`config.mk`:
```
export PLATFORM = asap7
export DESIGN_NAME = pulse_timer
export DESIGN_NICKNAME = d
export VERILOG_FILES = /design/src/rtl/pulse_timer.sv
export SDC_FILE = /design/constraint.sdc
export NUM_CORES = 1
export LEC_CHECK = 0
export BUFFER_PORTS_ARGS = -buffer_cell BUFx2_ASAP7_75t_R
export CAP_MARGIN = 25
export CELL_PAD_IN_SITES_DETAIL_PLACEMENT = 1
export CELL_PAD_IN_SITES_GLOBAL_PLACEMENT = 1
export CORE_UTILIZATION = 37
export CORNER = BC
export DETAILED_ROUTE_END_ITERATION = 7
export PLACE_DENSITY = 0.85
export SYNTH_ARGS = -nofsm -noshare
export SYNTH_HDL_FRONTEND = slang
export SYNTH_SLANG_ARGS = --single-unit
```
`constraint.sdc`:
```
# times in ps, capacitances in fF
create_clock -name clk -period 200 [get_ports clk]
set_input_delay 10 -clock clk [delete_from_list [all_inputs] [get_ports clk]]
set_output_delay 10 -clock clk [all_outputs]
set_load 1 [all_outputs]
```
`src/rtl/pulse_timer.sv`:
```
// Loadable up/down timer with pause, stop/retrigger and a one-cycle done pulse.
// Define PULSE_TIMER_RELOAD_EN to enable periodic auto-reload of the captured load value.
module pulse_timer #(
    parameter int W      = 4,
    parameter int PRESET = 4
) (
    input  logic         clk,
    input  logic         rst,
    input  logic         start,
    input  logic         use_preset,
    input  logic [W-1:0] period,
    input  logic         up,
    input  logic         periodic,
    input  logic         pause,
    input  logic         stop,
    output logic         busy,
    output logic         done,
    output logic [W-1:0] count
);
    // Handshake: start/stop/pause are level inputs sampled each rising edge with
    // priority rst > start > stop > pause > step; busy and done are registered.

    typedef enum logic {
        IDLE = 1'b0,
        RUN  = 1'b1
    } state_t;

    localparam logic [W-1:0] PRESET_L = W'(PRESET);
    localparam logic [W-1:0] ONE      = W'(1);

    state_t       state;
    logic         up_q;
    logic [W-1:0] load_val;
    logic [W-1:0] next_count;

`ifdef PULSE_TIMER_RELOAD_EN
    logic         periodic_q;
    logic [W-1:0] reload_q;
`else
    logic         unused_periodic;
    assign unused_periodic = periodic;
`endif

    assign load_val = use_preset ? PRESET_L : period;
    assign busy     = (state == RUN);

    always_comb begin
        next_count = up_q ? (count + ONE) : (count - ONE);
    end

    always_ff @(posedge clk) begin
        if (rst) begin
            state <= IDLE;
            count <= '0;
            done  <= 1'b0;
            up_q  <= 1'b0;
`ifdef PULSE_TIMER_RELOAD_EN
            periodic_q <= 1'b0;
            reload_q   <= '0;
`endif
        end else begin
            done <= 1'b0;
            if (start) begin
                if (load_val != '0) begin
                    state <= RUN;
                    count <= load_val;
                    up_q  <= up;
`ifdef PULSE_TIMER_RELOAD_EN
                    periodic_q <= periodic;
                    reload_q   <= load_val;
`endif
                end else begin
                    // A zero-length run finishes immediately without ever raising busy.
                    state <= IDLE;
                    count <= '0;
                    done  <= 1'b1;
                end
            end else if (state == RUN) begin
                if (stop) begin
                    state <= IDLE;
                end else if (!pause) begin
                    if (next_count == '0) begin
                        done <= 1'b1;
`ifdef PULSE_TIMER_RELOAD_EN
                        if (periodic_q) begin
                            count <= reload_q;
                        end else begin
                            count <= '0;
                            state <= IDLE;
                        end
`else
                        count <= '0;
                        state <= IDLE;
`endif
                    end else begin
                        count <= next_count;
                    end
                end
            end
        end
    end

endmodule
```
==> metrics.txt, run 1 <==
clk_skew 1.30 ps; fin crit share 88.4%; Hold WC Path Type input pin to flop; share of layout cells above drive strength 1 41.3%; Setup TNS 0 ps; Yosys cell types 20; die area 40.1 sq um; RR Endpoint count[2]; Max Fanout on Critical Path 4; Clock Tree Buf Depth 2; setup violators final 0; cts hold-fix bufs 1; Resized cells post-CTS 0; Rows 15; RSZ-0062 raised after global routing no; first-pass GRT wire length 239 um; most frequent cells in the layout BUFx2 (21), INVx1 (10), DFFHQNx1 (7); final core utilization 53.0%; M4 WL 13 um; Tot GR Track Use 4.83%; Crit path arrival time 193 ps; critical path capture point count[2]; Critical Path End Type flop; headroom to the max-slew limit 83.7%; share of the synthesized area in the top cell type 29.4%; die width 6.34 um; critical path startpoint count[1]; CORE AREA 17.3 sq um; reg2reg path depth 6; Power Dens Cells 17200 nW/um^2; antenna viol nets, final 0; IO Port Bufs 16; r2r startpoint count[1]; max_cap viols 0; via count 562; largest net degree at the start of global routing 13; Mapped Avg Cell Area 0.126 sq um; IO Pins 18; n_diodes 0; DP HPWL 118 um; Clk pin slew, worst setup/hold paths 11 ps; Leakage 4.81 nW; WL/cell 1.33 um; Mapped Cells 55; Clock Latency Late Sink 27 ps; VDD IR-drop max 3240 uV; Ys Warns 1; Synth area leader DFFHQNx1; wl on M2 48 um; flop2flop setup slack 23 ps; CTS buffer count 3; Final min period 177 ps; starting density of the core 40.3%; Root Driver BUFx2; final hold violations 0; layout net count 89; type of origin of the critical path flop; TritonCTS clock tree built; Die Ht 6.34 um; H-tree levels 1; Req. time, crit path 216 ps; DRC 0; Mapped Nets 68; Area contributors post-synth DFFHQNx1 (29%), AOI211x1 (7.5%), AO21x1 (6.3%), INVx1 (6.3%), AND3x1 (5.0%); routed wl M3 69 um; global route overflow 0; GPL Wtd Cong 0.510; DR pass1 iterations 2; Post-Syn Area 6.96 sq um; Final Power 0.157 mW; Vias/cell 5.35; outcome complete, no violations; most common cell after layout, fill and taps aside BUFx2; setup repair bufs after CTS 0; slew at the pin with the worst max-slew slack 52.1 ps; fmax 5.66 GHz; vias in the first global route 564; clock sink count 7; starting DRC count in detailed routing 4; critical path class flop to flop; Yosys reg bits 7; Area Overhead vs Synth 31.6%; fin. max-slew vios 0; sequential-to-total area share from yosys stat 29.4%; Routed WL 140 um
## worst min-delay path by stage
| stage | from | to | depth (start not counted) |
|---|---|---|---|
| after floorplan | rst | busy | 1 |
| after global placement | rst | busy | 2 |
| after detailed placement | rst | busy | 2 |
| after CTS | up | up_q | 2 |
| after global routing | up | up_q | 2 |
| final | up | up_q | 2 |
## synth_stat cells
library cell,number
INVx1,10
NOR3x1,2
OA211x2,3
AO21x1,5
FAx1,1
OR5x1,1
OA31x2,1
AND4x2,1
OR3x1,3
OA21x2,1
AOI211x1,3
BUFx6f,2
XNOR2x2,2
NOR2x1,3
AND3x1,4
NAND2x1,2
AND4x1,2
AO21x2,1
AOI21x1,1
DFFHQNx1,7
## metrics by stage
step / instance area, sq um / setup slack, ps / std cells / hold WS [ps]
6_report: 9.16 / 23.3 / 105 / 3.05
5_1_grt: 9.16 / 18.0 / 105 / 1.17
4_1_cts: 9.16 / 23.6 / 105 / 2.42
3_5_place_dp: 8.79 / 24.8 / 100 / 22.1
3_3_place_gp: 8.79 / 27.0 / 100 / 21.8
2_1_floorplan: 6.95 / 28.2 / 55 / 4.73
## routing by layer
metal  part of all wire (%)  track usage (%)
M4                      9.3             2.06
M3                       49             9.30
M6                        0                0
M7                        0                0
M2                       34             8.87
M5                      5.7             3.58
## state kept, by name, summed over array words and instances (netlist names)
name   cells
done       1
up_q       1
count      4
busy       1
## cell type report
type | instances | area (sq um)
repair buffers | 18 | 1.33
fillers | 138 | 8.12
inverters | 10 | 0.437
flip-flops and latches | 7 | 2.04
well taps | 30 | 0.875
multi-input cells | 36 | 4.18
clock buffers | 4 | 0.292
## critical path: stages (launching register included)
cell,delay (ps)
DFFHQNx1,46
INVx1,19
FAx1,23
XNOR2x2,29
XNOR2x2,21
AOI211x1,14
AOI211x1,12
## cell families after synthesis
group | Yosys count | synth area share (%)
AO/OA/AOI/OAI | 15 | 26.6
XOR/XNOR | 2 | 4.61
adder cells (fa/ha/maj) | 1 | 2.94
buffers and inverters | 12 | 10.5
flip-flops | 7 | 29.4
AND/OR/NAND/NOR | 18 | 26.0
## power by group
| group | leakage [nW] | internal [mW] | total [mW] | switching [mW] |
|---|---|---|---|---|
| Combinational | 3.51 | 0.0270 | 0.0482 | 0.0212 |
| Sequential | 1.13 | 0.0574 | 0.0630 | 0.00554 |
| Clock | 0.174 | 0.0263 | 0.0459 | 0.0195 |
Note: power is estimated with default switching activity, not from simulation.
==> run 2: changes to the inputs <==
- CELL_PAD_IN_SITES_GLOBAL_PLACEMENT: 1 -> 2
- CORE_UTILIZATION: 37 -> 30
- PLACE_DENSITY: 0.85 -> not set
- PLACE_DENSITY_LB_ADDON: not set -> 0.1
- TNS_END_PERCENT: not set -> 1
==> metrics.txt, run 2 (synthesis gave the netlist of run 1 again) <==
starting DRC count in detailed routing 2; share of layout cells above drive strength 1 43.6%; die area 46.4 sq um; min-delay src rst; wl on M2 53 um; IO Port Bufs 16; slew at the pin with the worst max-slew slack 46.3 ps; RR Endpoint count[2]; routed wl M3 62 um; most frequent cells in the layout BUFx2 (21), INVx1 (10), DFFHQNx1 (7); most common cell after layout, fill and taps aside BUFx2; largest net degree at the start of global routing 13; Layout Cells excl Fill 112; Die Ht 6.81 um; Vias/cell 4.98; Rows 17; H-tree levels 1; setup repair bufs after CTS 0; RSZ-0062 raised after global routing no; GPL Wtd Cong 0.472; flop2flop setup slack 26 ps; Hold Crit Depth 3; Hold EP busy; Area Overhead vs Synth 39.2%; Clock Tree Buf Depth 2; max_cap viols 0; Max Used Layer M5; setup violators final 0; headroom to the max-slew limit 85.5%; fin crit share 87.2%; DRC 0; final hold violations 0; first-pass GRT wire length 243 um; TritonCTS clock tree built; critical path startpoint count[1]; DR pass1 iterations 2; Final min period 174 ps; Tot GR Track Use 4.50%; M4 WL 21 um; Critical Path End Type flop; r2r startpoint count[1]; Crit path arrival time 193 ps; Leakage 5.20 nW; reg2reg path depth 6; type of origin of the critical path flop; clock sink count 7; WL/cell 1.29 um; CORE AREA 21.8 sq um; Clk pin slew, worst setup/hold paths 13 ps; DP HPWL 123 um; fin. max-slew vios 0; Placed Cells incl. Taps 106; Routed WL 145 um; n_diodes 0; largest register by flop count count; outcome complete, no violations; layout net count 92; Setup TNS 0 ps; DP Area 9.08 sq um; Power Dens Cells 19500 nW/um^2; Clock Latency Late Sink 28 ps; critical path class flop to flop; Root Driver BUFx2; CTS buffer count 3; max FFs per register 4; via count 558; Max Fanout on Critical Path 4; Hold WC Path Type input pin to flop; VDD IR-drop max 5940 uV; starting density of the core 31.9%; antenna viol nets, final 0; clk_skew 2.15 ps; vias in the first global route 607; Design Area, Final 9.68 sq um; fmax 5.73 GHz; IO Pins 18; Req. time, crit path 219 ps; global route overflow 0; die width 6.81 um
## run 2: changes by cell type in the layout (fill, tap and decap cells not counted)
cell	change
BUFx12	+1
BUFx3	+2
## run 2: layer usage
| metal | GRT usage [%] | vias to the layer above |
|---|---|---|
| M7 | 0 | - |
| M6 | 0 | 0 |
| M5 | 3.71 | 0 |
| M4 | 2.38 | 6 |
| M3 | 8.29 | 32 |
| M2 | 8.01 | 284 |
| M1 | - | 236 |
## run 2: what timing repair did
action	4_1_cts	5_1_grt
resized for setup	0	0
hold buffers	1	1
endpoints found under the hold margin	2	1
## run 2: worst max-delay path by stage
stage	end	slack, ps	cells past startpoint
finish	count[2]	26	6
global route	count[2]	18	6
CTS	count[2]	25	6
detailed placement	count[2]	25	6
global placement	count[2]	26	6
floorplan	count[2]	28	6
## run 2: critical path, stage by stage, from the launching register on
cell	delay, ps
DFFHQNx1	47
INVx1	19
FAx1	23
XNOR2x2	29
XNOR2x2	20
AOI211x1	14
AOI211x1	12
## run 2: report_power, final
group,switching [mW],internal [mW]
Combinational,0.0216,0.0287
Clock,0.0228,0.0534
Sequential,0.00513,0.0573
## run 2: through the flow
stage | power (mW) | hold slack (ps) | util, % | setup WS (ps)
2_1_floorplan | 0.102 | 4.73 | - | 28.2
3_3_place_gp | 0.114 | 21.7 | 41.6 | 26.4
3_5_place_dp | 0.114 | 21.8 | 41.6 | 25.4
4_1_cts | 0.190 | 0.500 | 44.1 | 25.2
5_1_grt | 0.194 | 1.44 | 44.4 | 17.6
6_report | 0.189 | 1.57 | 44.4 | 25.5
## run 2: final cells by class
| class | count | area (sq um) |
|---|---|---|
| Clock buffer | 4 | 0.452 |
| Fill cell | 154 | 12.1 |
| Inverter | 10 | 0.437 |
| Multi-Input combinational cell | 36 | 4.18 |
| Sequential cell | 7 | 2.04 |
| Tap cell | 34 | 0.991 |
| Timing Repair Buffer | 21 | 1.57 |
